`src/rtl/mcpu_defs.sv`:
```
// Shared definitions for the MCPU ALU issue path: opcodes, FSM encoding and
// instruction field offsets ({opcode, rd, rs1, rs2}, MSB to LSB).
package mcpu_defs;

  localparam logic [1:0] CMD_AND = 2'd0;
  localparam logic [1:0] CMD_OR  = 2'd1;
  localparam logic [1:0] CMD_XOR = 2'd2;
  localparam logic [1:0] CMD_ADD = 2'd3;

  typedef enum logic [1:0] {
    ST_IDLE  = 2'd0,
    ST_ISSUE = 2'd1,
    ST_WB    = 2'd2
  } state_t;

  // Field offsets scale with the register index width.
  localparam int RS2_LSB = 0;

  function automatic int rs1_lsb(input int addr_size);
    return addr_size;
  endfunction

  function automatic int rd_lsb(input int addr_size);
    return 2 * addr_size;
  endfunction

  function automatic int op_lsb(input int addr_size);
    return 3 * addr_size;
  endfunction

endpackage

```
`src/rtl/mcpu_regfile.sv`:
```
// Small flop-based register file: two operand read ports, one readback port,
// a load write port and an ALU writeback port that wins on address collision.
module mcpu_regfile #(
  parameter int WORD_SIZE = 8,
  parameter int ADDR_SIZE = 2
) (
  input  logic                 clk,
  input  logic                 reset,
  input  logic [ADDR_SIZE-1:0] rs1_addr,
  output logic [WORD_SIZE-1:0] rs1_data,
  input  logic [ADDR_SIZE-1:0] rs2_addr,
  output logic [WORD_SIZE-1:0] rs2_data,
  input  logic [ADDR_SIZE-1:0] rb_addr,
  output logic [WORD_SIZE-1:0] rb_data,
  input  logic                 ld_en,
  input  logic [ADDR_SIZE-1:0] ld_addr,
  input  logic [WORD_SIZE-1:0] ld_data,
  input  logic                 wb_en,
  input  logic [ADDR_SIZE-1:0] wb_addr,
  input  logic [WORD_SIZE-1:0] wb_data
);

  localparam int DEPTH = 2 ** ADDR_SIZE;

  logic [WORD_SIZE-1:0] regs [DEPTH];

  always_ff @(posedge clk or posedge reset) begin
    if (reset) begin
      // NOTE: this is a handful of flops, not a RAM macro, so every entry is reset.
      for (int i = 0; i < DEPTH; i++) regs[i] <= '0;
    end else begin
      if (ld_en) regs[ld_addr] <= ld_data;
      // Last non-blocking assignment wins, giving writeback priority over a load.
      if (wb_en) regs[wb_addr] <= wb_data;
    end
  end

  assign rs1_data = regs[rs1_addr];
  assign rs2_data = regs[rs2_addr];
  assign rb_data  = regs[rb_addr];

endmodule

```
`src/rtl/mcpu_alu_issue.sv`:
```
// Sequencing wrapper around an external combinational MCPU_Alu: accepts an
// instruction, issues registered operands, then writes the result back.
module mcpu_alu_issue
  import mcpu_defs::*;
#(
  parameter int CMD_SIZE   = 2,
  parameter int WORD_SIZE  = 8,
  parameter int ADDR_SIZE  = 2,
  parameter int INSTR_SIZE = CMD_SIZE + 3 * ADDR_SIZE
) (
  input  logic                  clk,
  input  logic                  reset,
  input  logic                  instr_valid,
  output logic                  instr_ready,
  input  logic [INSTR_SIZE-1:0] instr,
  input  logic                  ld_valid,
  input  logic [ADDR_SIZE-1:0]  ld_addr,
  input  logic [WORD_SIZE-1:0]  ld_data,
  input  logic [ADDR_SIZE-1:0]  rb_addr,
  output logic [WORD_SIZE-1:0]  rb_data,
  output logic [CMD_SIZE-1:0]   alu_opcode,
  output logic [WORD_SIZE-1:0]  alu_r1,
  output logic [WORD_SIZE-1:0]  alu_r2,
  input  logic [WORD_SIZE-1:0]  alu_out,
  input  logic                  alu_overflow,
  output logic                  done,
  output logic                  ovf_flag
);

  localparam int RS1_LSB = rs1_lsb(ADDR_SIZE);
  localparam int RD_LSB  = rd_lsb(ADDR_SIZE);
  localparam int OP_LSB  = op_lsb(ADDR_SIZE);

  logic [CMD_SIZE-1:0]  instr_op;
  logic [ADDR_SIZE-1:0] instr_rd;
  logic [ADDR_SIZE-1:0] instr_rs1;
  logic [ADDR_SIZE-1:0] instr_rs2;

  assign instr_op  = instr[OP_LSB  +: CMD_SIZE];
  assign instr_rd  = instr[RD_LSB  +: ADDR_SIZE];
  assign instr_rs1 = instr[RS1_LSB +: ADDR_SIZE];
  assign instr_rs2 = instr[RS2_LSB +: ADDR_SIZE];

  state_t               state_q;
  state_t               state_d;
  logic [ADDR_SIZE-1:0] rd_q;
  logic [WORD_SIZE-1:0] rs1_data;
  logic [WORD_SIZE-1:0] rs2_data;
  logic                 accept;

  assign accept = instr_valid && instr_ready;

  always_comb begin
    // NOTE: defaults first so every path assigns every output; no latches.
    state_d     = state_q;
    instr_ready = 1'b0;
    done        = 1'b0;
    unique case (state_q)
      ST_IDLE: begin
        // A pending load takes the cycle; the instruction waits.
        instr_ready = !ld_valid && !reset;
        if (instr_valid && !ld_valid && !reset) state_d = ST_ISSUE;
      end
      ST_ISSUE: state_d = ST_WB;
      ST_WB: begin
        done    = 1'b1;
        state_d = ST_IDLE;
      end
      default: state_d = ST_IDLE;
    endcase
  end

  always_ff @(posedge clk or posedge reset) begin
    if (reset) begin
      state_q    <= ST_IDLE;
      rd_q       <= '0;
      alu_opcode <= '0;
      alu_r1     <= '0;
      alu_r2     <= '0;
      ovf_flag   <= 1'b0;
    end else begin
      // NOTE: non-blocking here so every flop samples pre-edge values.
      state_q <= state_d;
      if (accept) begin
        rd_q       <= instr_rd;
        alu_opcode <= instr_op;
        alu_r1     <= rs1_data;
        alu_r2     <= rs2_data;
      end
      if (done) ovf_flag <= (alu_opcode == CMD_SIZE'(CMD_ADD)) && alu_overflow;
    end
  end

  mcpu_regfile #(
    .WORD_SIZE (WORD_SIZE),
    .ADDR_SIZE (ADDR_SIZE)
  ) u_regfile (
    .clk      (clk),
    .reset    (reset),
    .rs1_addr (instr_rs1),
    .rs1_data (rs1_data),
    .rs2_addr (instr_rs2),
    .rs2_data (rs2_data),
    .rb_addr  (rb_addr),
    .rb_data  (rb_data),
    .ld_en    (ld_valid),
    .ld_addr  (ld_addr),
    .ld_data  (ld_data),
    .wb_en    (done),
    .wb_addr  (rd_q),
    .wb_data  (alu_out)
  );

endmodule
```
`config.mk`:
```
export PLATFORM = ihp-sg13g2
export DESIGN_NAME = mcpu_alu_issue
export DESIGN_NICKNAME = d
export VERILOG_FILES = /design/src/rtl/mcpu_defs.sv /design/src/rtl/mcpu_regfile.sv /design/src/rtl/mcpu_alu_issue.sv
export SDC_FILE = /design/constraint.sdc
export NUM_CORES = 1
export LEC_CHECK = 0
export BUFFER_PORTS_ARGS = -buffer_cell sg13g2_buf_2
export CAP_MARGIN = 5
export CORE_MARGIN = 20
export CORE_UTILIZATION = 57
export CTS_BUF_LIST = sg13g2_buf_8
export DETAILED_ROUTE_END_ITERATION = 6
export GPL_TIMING_DRIVEN = 0
export PLACE_DENSITY = 0.83
export SYNTH_ARGS = -nofsm -noshare
export SYNTH_HDL_FRONTEND = slang
export SYNTH_SLANG_ARGS = --single-unit
```
`constraint.sdc`:
```
create_clock -name clk -period 1.5 [get_ports clk]
set_input_delay 0.075 -clock clk [delete_from_list [all_inputs] [get_ports clk]]
set_output_delay 0.075 -clock clk [all_outputs]
set_load 0.1 [all_outputs]
```
==> results of run 1 <==
area by class of cell:
type	instances	share of cell area
clock buffers	9	0.0337
multi-input cells	123	0.418
flip-flops and latches	55	0.428
clock inverters	1	0.000865
inverters	6	0.00634
plain buffers	12	0.0196
repair buffers	67	0.0931
state kept, by name, summed over array words and instances, names as in the netlist:
signal and flops:
alu_opcode 2, rd_q 2, u_regfile.regs 32, alu_r1 8
alu_r2 8, ovf_flag 1, state_q 2
worst max path at each step:
stage / startpoint / to / slack [ns]
after floorplan: state_q[0]$_DFFE_PP0P_ / alu_opcode[0]$_DFFE_PP0P_ / -0.03
after global placement: reset / u_regfile.regs[13]$_DFF_PP0_ / -0.18
after detailed placement: state_q[1]$_DFFE_PP0P_ / u_regfile.regs[31]$_DFF_PP0_ / 0.30
after CTS: state_q[1]$_DFFE_PP0P_ / u_regfile.regs[24]$_DFF_PP0_ / 0.29
after global routing: state_q[1]$_DFFE_PP0P_ / u_regfile.regs[31]$_DFF_PP0_ / 0.24
final: state_q[1]$_DFFE_PP0P_ / u_regfile.regs[24]$_DFF_PP0_ / 0.32
power by group through the flow:
stage          sequential (uW)  clock (uW)  combinational, uW
5_1_grt                   2830         844               1950
3_5_place_dp              2800           0               1890
4_1_cts                   2790         797               1890
6_report                  2780         772               1880
2_1_floorplan             3460           0                839
3_3_place_gp              2790           0               1860
per-stage QoR:
step	cell area, um2	hold WS, ns	setup TNS [ns]	cells	util
2_1_floorplan	5490	0.183	-0.543	196	-
3_3_place_gp	5990	0.250	-9.20	251	0.647
3_5_place_dp	6080	0.258	0	263	0.657
4_1_cts	6290	0.0697	0	273	0.680
5_1_grt	6290	0.0741	0	273	0.680
6_report	6290	0.0809	0	273	0.680
per-layer routing:
| layer | track usage | up-vias |
|---|---|---|
| Metal1 | - | 982 |
| Metal2 | 0.210 | 841 |
| Metal3 | 0.104 | 31 |
| Metal4 | 0 | 2 |
| Metal5 | 0 | - |
Yosys cell counts:
library cell | count | area (um2)
sg13g2_and3_1 | 1 | 12.7
sg13g2_nand2_2 | 2 | 21.8
sg13g2_buf_1 | 4 | 29.0
sg13g2_nand4_1 | 1 | 10.9
sg13g2_o21ai_1 | 1 | 9.07
sg13g2_buf_2 | 4 | 36.3
sg13g2_buf_4 | 4 | 58.1
sg13g2_nor2b_2 | 1 | 12.7
sg13g2_nor2_2 | 1 | 10.9
sg13g2_nor2b_1 | 1 | 9.07
sg13g2_mux2_1 | 84 | 1520
sg13g2_nor4_2 | 2 | 43.5
sg13g2_inv_2 | 1 | 7.26
sg13g2_mux4_1 | 24 | 914
sg13g2_nand3_1 | 2 | 18.1
sg13g2_nand3b_1 | 1 | 12.7
sg13g2_inv_1 | 4 | 21.8
sg13g2_dfrbpq_1 | 55 | 2690
sg13g2_inv_4 | 1 | 10.9
sg13g2_nor3_2 | 2 | 32.7
critical path, cell delays in order (launching register included):
cell and delay [ns]:
sg13g2_dfrbpq_1 0.24, sg13g2_inv_4 0.04, sg13g2_nor4_2 0.51, sg13g2_mux2_1 0.27
kinds of logic (layout without fill, tap and decap cells):
| family | Yosys count | count (layout) | synth area share |
|---|---|---|---|
| and+or+nand+nor | 14 | 14 | 0.0337 |
| buffers and inverters | 18 | 95 | 0.0297 |
| muxes | 108 | 108 | 0.444 |
| AOI/OAI and AO/OA | 1 | 1 | 0.00165 |
| DFF | 55 | 55 | 0.491 |
==> impl_metrics.py, run 1 <==
metrics = {
    "layout": {
        "syn2layout_area_growth_pct": 14.6,
        "multiInputGateArea_um2": 2630,
        "drive_gt1_frac": 0.300,
        "nNetsFinal": 307,
        "antenna_cells": 0,
        "final_layout_fill_cell_count": 393,
        "area_taken_by_flip_flops_and_latches_um2": 2690,
        "layout.cells.most_common": "sg13g2_mux2_1",
        "layout.cells.most_common_list": "84 x sg13g2_mux2_1, 59 x sg13g2_buf_2, 55 x sg13g2_dfrbpq_1, 24 x sg13g2_mux4_1, 16 x sg13g2_buf_1",
    },
    "clock_tree": {
        "cts_sinks": 55,
        "post_cts_resize_count": 0,
        "number_of_buffers_created_by_cts": 9,
        "worst_setup_hold_path_clk_slew_ns": 0.03,
        "cts_root_buf": "sg13g2_buf_8",
        "max-clock-path-buffers": 2,
        "clock_latency_ns": 0.17,
        "ctsHoldBuffers": 0,
        "tritoncts_clock_tree": "done",
        "cts_h_tree_lvls": 3,
        "post_cts.repair.setup_buffers": 0,
    },
    "synth": {
        "synth_seq_cells": 55,
        "netlist_area_um2": 5490,
        "synth_sequential_area_ratio": 0.491,
        "synthesis.area_per_instance_um2": 28.0,
        "syn_nets": 229,
        "post_syn_instances": 196,
        "yosys_warnings": 1,
        "synth.distinct_cells": 20,
    },
    "place": {
        "dp_slack_ns": 0.300,
        "place_hpwl_mm": 7.83,
        "gp_congestion": 0.517,
        "io_buffer_count": 55,
    },
    "floorplan": {
        "io-pin-count": 62,
        "die_x_um": 138,
        "die_y_um": 138,
        "design.die.area_um2": 19100,
        "tap_cells": 0,
        "design.core.area_um2": 9250,
        "placement_rows": 25,
        "start_util": 0.593,
    },
    "sta": {
        "fin_crit_sh": 0.785,
        "finalClockSkew_ns": 0.00209,
        "setup_viol": 0,
        "setup_ws_ns": 0.323,
        "worst_slew_pin_slew_ns": 0.606,
        "final_max_slew_viol_count": 0,
        "rsz0062_at_grt": "false",
        "finalCriticalPeriod_ns": 1.18,
        "max_slew_margin": 0.758,
        "number_of_max_fanout_violations_in_the_final_report": 0,
        "achievable-frequency_mhz": 850,
        "report.final.hold_viol_count": 0,
    },
    "route": {
        "metal4_wirelength_from_detailed_routing_um": 189,
        "vias": 1856,
        "wl_per_cell_um": 37.9,
        "drc_errors": 0,
        "detailedRoute.firstPassIterationCount": 4,
        "wirelength_metal2_mm": 6.13,
        "route.metal3.wl_mm": 4.04,
        "ant_nets": 0,
        "detail_route.vias_per_cell": 6.80,
        "highest-signal-layer": "Metal5",
        "totalWireLength_mm": 10.4,
        "dr.first_iter.drc_count": 114,
    },
    "grt": {
        "first_pass_grt_wire_length_mm": 15.4,
        "grt_pass1_vias": 2010,
        "antenna_violations_before_repair": 0,
        "grt_start_max_net_pins": 9,
        "grt.overflow.total": 0,
        "grt.total_usage": 0.0751,
    },
    "hold_path": {
        "hp-start": "alu_overflow",
        "path_category_of_the_worst_min_delay_check": "primary input to register",
        "hold-path-cell-count": 3,
        "timing.hold.worst_endpoint": "ovf_flag$_DFFE_PP0P_",
    },
    "setup_path": {
        "timing.critical_path.required_ns": 1.55,
        "crit_path_max_fo": 8,
        "rrSetupSlack_ns": 0.32,
        "regToRegStartpoint": "state_q[1]$_DFFE_PP0P_",
        "r2r-end": "u_regfile.regs[24]$_DFF_PP0_",
        "setup.worst_path.class": "register to register",
        "worst_setup_path_end_kind": "register",
        "worst-endpoint-arrival_ns": 1.23,
        "timing.reg2reg.worst_path_depth": 3,
        "worstSetupStartpointType": "register",
    },
    "power": {
        "max-vdd-ir-drop_uv": 7680,
        "power.combinational.fraction": 0.347,
        "power.density_cell_area_nw_per_um2": 864,
        "power.sequential.fraction": 0.511,
        "internal_power_component_uw": 3650,
        "fin_total_pwr_uw": 5440,
        "netSwitchingFraction": 0.328,
        "clk_pwr_share": 0.142,
        "total_switching_power_uw": 1780,
        "static-leakage-power_uw": 0.235,
    },
    "outcome": {
        "status": "complete, no violations",
    },
    "flow_run": {
        "drv_cap": 0,
    },
}
Power figures use the tool's default switching activity.
==> run 2, diff against run 1 <==
- CORE_UTILIZATION: 57 -> 52
- PLACE_DENSITY: 0.83 -> 0.8
- clock period: 1.5 -> 1 ns (I/O delays scaled with it)
==> run 2 against run 1 <==
  * Global-route usage shrank 0.42 points
  * Sequential share of layout area shrank 0.88 points
  * Critical path type unchanged
  * Die area grew 6.8%
==> impl_metrics.py, run 2 (synthesis results as in run 1) <==
metrics = {
    "layout": {
        "multiInputGateArea_um2": 2630,
        "final_layout_fill_cell_count": 440,
        "layout.cells.most_common_list": "84 x sg13g2_mux2_1, 59 x sg13g2_buf_2, 53 x sg13g2_dfrbpq_1, 24 x sg13g2_mux4_1, 16 x sg13g2_buf_1",
        "syn2layout_area_growth_pct": 17.2,
        "layout.cells.most_common": "sg13g2_mux2_1",
        "drive_gt1_frac": 0.314,
        "antenna_cells": 0,
        "layout_top_registers": "u_regfile.regs: 32 flops, alu_r1: 8 flops, alu_r2: 8 flops",
        "largest_register_ffs": 32,
        "regMostFlops": "u_regfile.regs",
        "area_taken_by_flip_flops_and_latches_um2": 2700,
        "nNetsFinal": 311,
    },
    "setup_path": {
        "crit_path_top_delay_cell": "sg13g2_dfrbpq_2",
        "r2r-end": "alu_opcode[0]$_DFFE_PP0P_",
        "worst-endpoint-arrival_ns": 1.00,
        "path_cells": "nor4_2 > nand2_2 > buf_4 > buf_8 > mux2_1",
        "instance_count_on_the_critical_path": 5,
        "critical_path.endpoint": "alu_opcode[0]$_DFFE_PP0P_",
        "setup.worst_path.class": "register to register",
        "regToRegStartpoint": "state_q[0]$_DFFE_PP0P_",
        "timing.critical_path.required_ns": 1.06,
        "worst_setup_path_end_kind": "register",
        "cp.buffers_inverters": 2,
        "cpLargestDelayFamily": "simple AND/OR/NAND/NOR gates",
        "critical_path.max_stage_delay_ns": 0.20,
        "crit_path_max_fo": 8,
        "worstSetupStartpointType": "register",
        "critical_path.startpoint": "state_q[0]$_DFFE_PP0P_",
        "timing.reg2reg.worst_path_depth": 5,
        "rrSetupSlack_ns": 0.06,
    },
    "clock_tree": {
        "cts_root_buf": "sg13g2_buf_8",
        "cts_h_tree_lvls": 3,
        "tritoncts_clock_tree": "done",
        "max-clock-path-buffers": 2,
        "worst_setup_hold_path_clk_slew_ns": 0.03,
        "clock_latency_ns": 0.18,
        "number_of_buffers_created_by_cts": 9,
        "cts_sinks": 55,
    },
    "sta": {
        "report.final.hold_viol_count": 0,
        "achievable-frequency_mhz": 1060,
        "worst_slew_pin_slew_ns": 0.436,
        "finalClockSkew_ns": 0.00294,
        "finalCriticalPeriod_ns": 0.942,
        "final_max_slew_viol_count": 0,
        "number_of_max_fanout_violations_in_the_final_report": 0,
        "totalNegativeSetupSlack_ns": 0,
        "fin_crit_sh": 0.942,
        "rsz0062_at_grt": "false",
        "setup_viol": 0,
        "finalHoldWorstSlack_ns": 0.0514,
        "max_slew_margin": 0.826,
    },
    "route": {
        "detailedRoute.firstPassIterationCount": 4,
        "metal4_wirelength_from_detailed_routing_um": 513,
        "vias": 1919,
        "highest-signal-layer": "Metal5",
        "dr.first_iter.drc_count": 120,
        "drc_errors": 0,
        "totalWireLength_mm": 10.4,
        "wirelength_metal2_mm": 5.83,
        "wl_per_cell_um": 36.9,
        "ant_nets": 0,
        "route.metal3.wl_mm": 4.08,
        "detail_route.vias_per_cell": 6.78,
    },
    "power": {
        "static-leakage-power_uw": 0.280,
        "fin_total_pwr_uw": 8230,
        "max-vdd-ir-drop_uv": 9410,
        "power.density_cell_area_nw_per_um2": 1280,
    },
    "hold_path": {
        "path_category_of_the_worst_min_delay_check": "primary input to register",
    },
    "grt": {
        "grt_pass1_vias": 2054,
        "grt_start_max_net_pins": 9,
        "grt.overflow.total": 0,
        "first_pass_grt_wire_length_mm": 15.2,
        "antenna_violations_before_repair": 0,
        "grt.total_usage": 0.0708,
    },
    "floorplan": {
        "die_x_um": 143,
        "die_y_um": 143,
        "design.die.area_um2": 20400,
        "design.core.area_um2": 10000,
        "tap_cells": 0,
        "start_util": 0.546,
        "io-pin-count": 62,
        "placement_rows": 26,
    },
    "outcome": {
        "status": "complete, no violations",
    },
    "place": {
        "place_hpwl_mm": 7.74,
        "gp_congestion": 0.503,
        "io_buffer_count": 55,
    },
    "flow_run": {
        "drv_cap": 0,
    },
}
==> run 2: report_power, final <==
part,internal (uW),switching [uW],total (uW)
Sequential,3840,323,4160
Combinational,988,1850,2840
Clock,685,546,1230
==> run 2: per-layer routing <==
metal   up-vias  global-route usage
Metal5        -                   0
Metal4        2             0.00209
Metal3       56              0.0998
Metal2      871               0.193
Metal1      990                   -
==> run 2: final cells by class <==
class | instances | area share
flip-flops and latches | 55 | 0.419
multi-input cells | 123 | 0.409
repair buffers | 71 | 0.106
clock buffers | 9 | 0.0330
plain buffers | 12 | 0.0206
inverters | 6 | 0.00648
clock inverters | 7 | 0.00592
==> run 2: worst reg2reg max path, delay by kind of cell (launching register included) <==
kind	cells	stage delay [ns]
mux	1	0.13
buf+inv	2	0.21
simple gates	2	0.28
flops	1	0.20
==> run 2: through the flow <==
stage | cells | cell area (um2) | worst slack [ns] | utilization
final | 283 | 6440 | 0.0576 | 0.640
after global routing | 283 | 6440 | 0.00494 | 0.640
after CTS | 280 | 6400 | 0.0283 | 0.637
after detailed placement | 262 | 6080 | -0.150 | 0.605
after global placement | 251 | 6000 | -0.157 | 0.598
after floorplan | 196 | 5500 | -0.515 | -
==> run 2: worst min path at each step <==
| stage | from | endpoint | cells past startpoint |
|---|---|---|---|
| floorplan | alu_overflow | ovf_flag$_DFFE_PP0P_ | 2 |
| global placement | alu_overflow | ovf_flag$_DFFE_PP0P_ | 3 |
| detailed placement | alu_overflow | ovf_flag$_DFFE_PP0P_ | 3 |
| CTS | alu_overflow | ovf_flag$_DFFE_PP0P_ | 3 |
| global route | alu_overflow | ovf_flag$_DFFE_PP0P_ | 3 |
| finish | alu_overflow | ovf_flag$_DFFE_PP0P_ | 3 |
==> run 2: what timing repair did <==
action                                  CTS  global route
setup buffers                             2             3
hold buffers                              0             0
endpoints found under the setup margin   31            21
pin swaps                                 2             2
resized for setup                         4             2
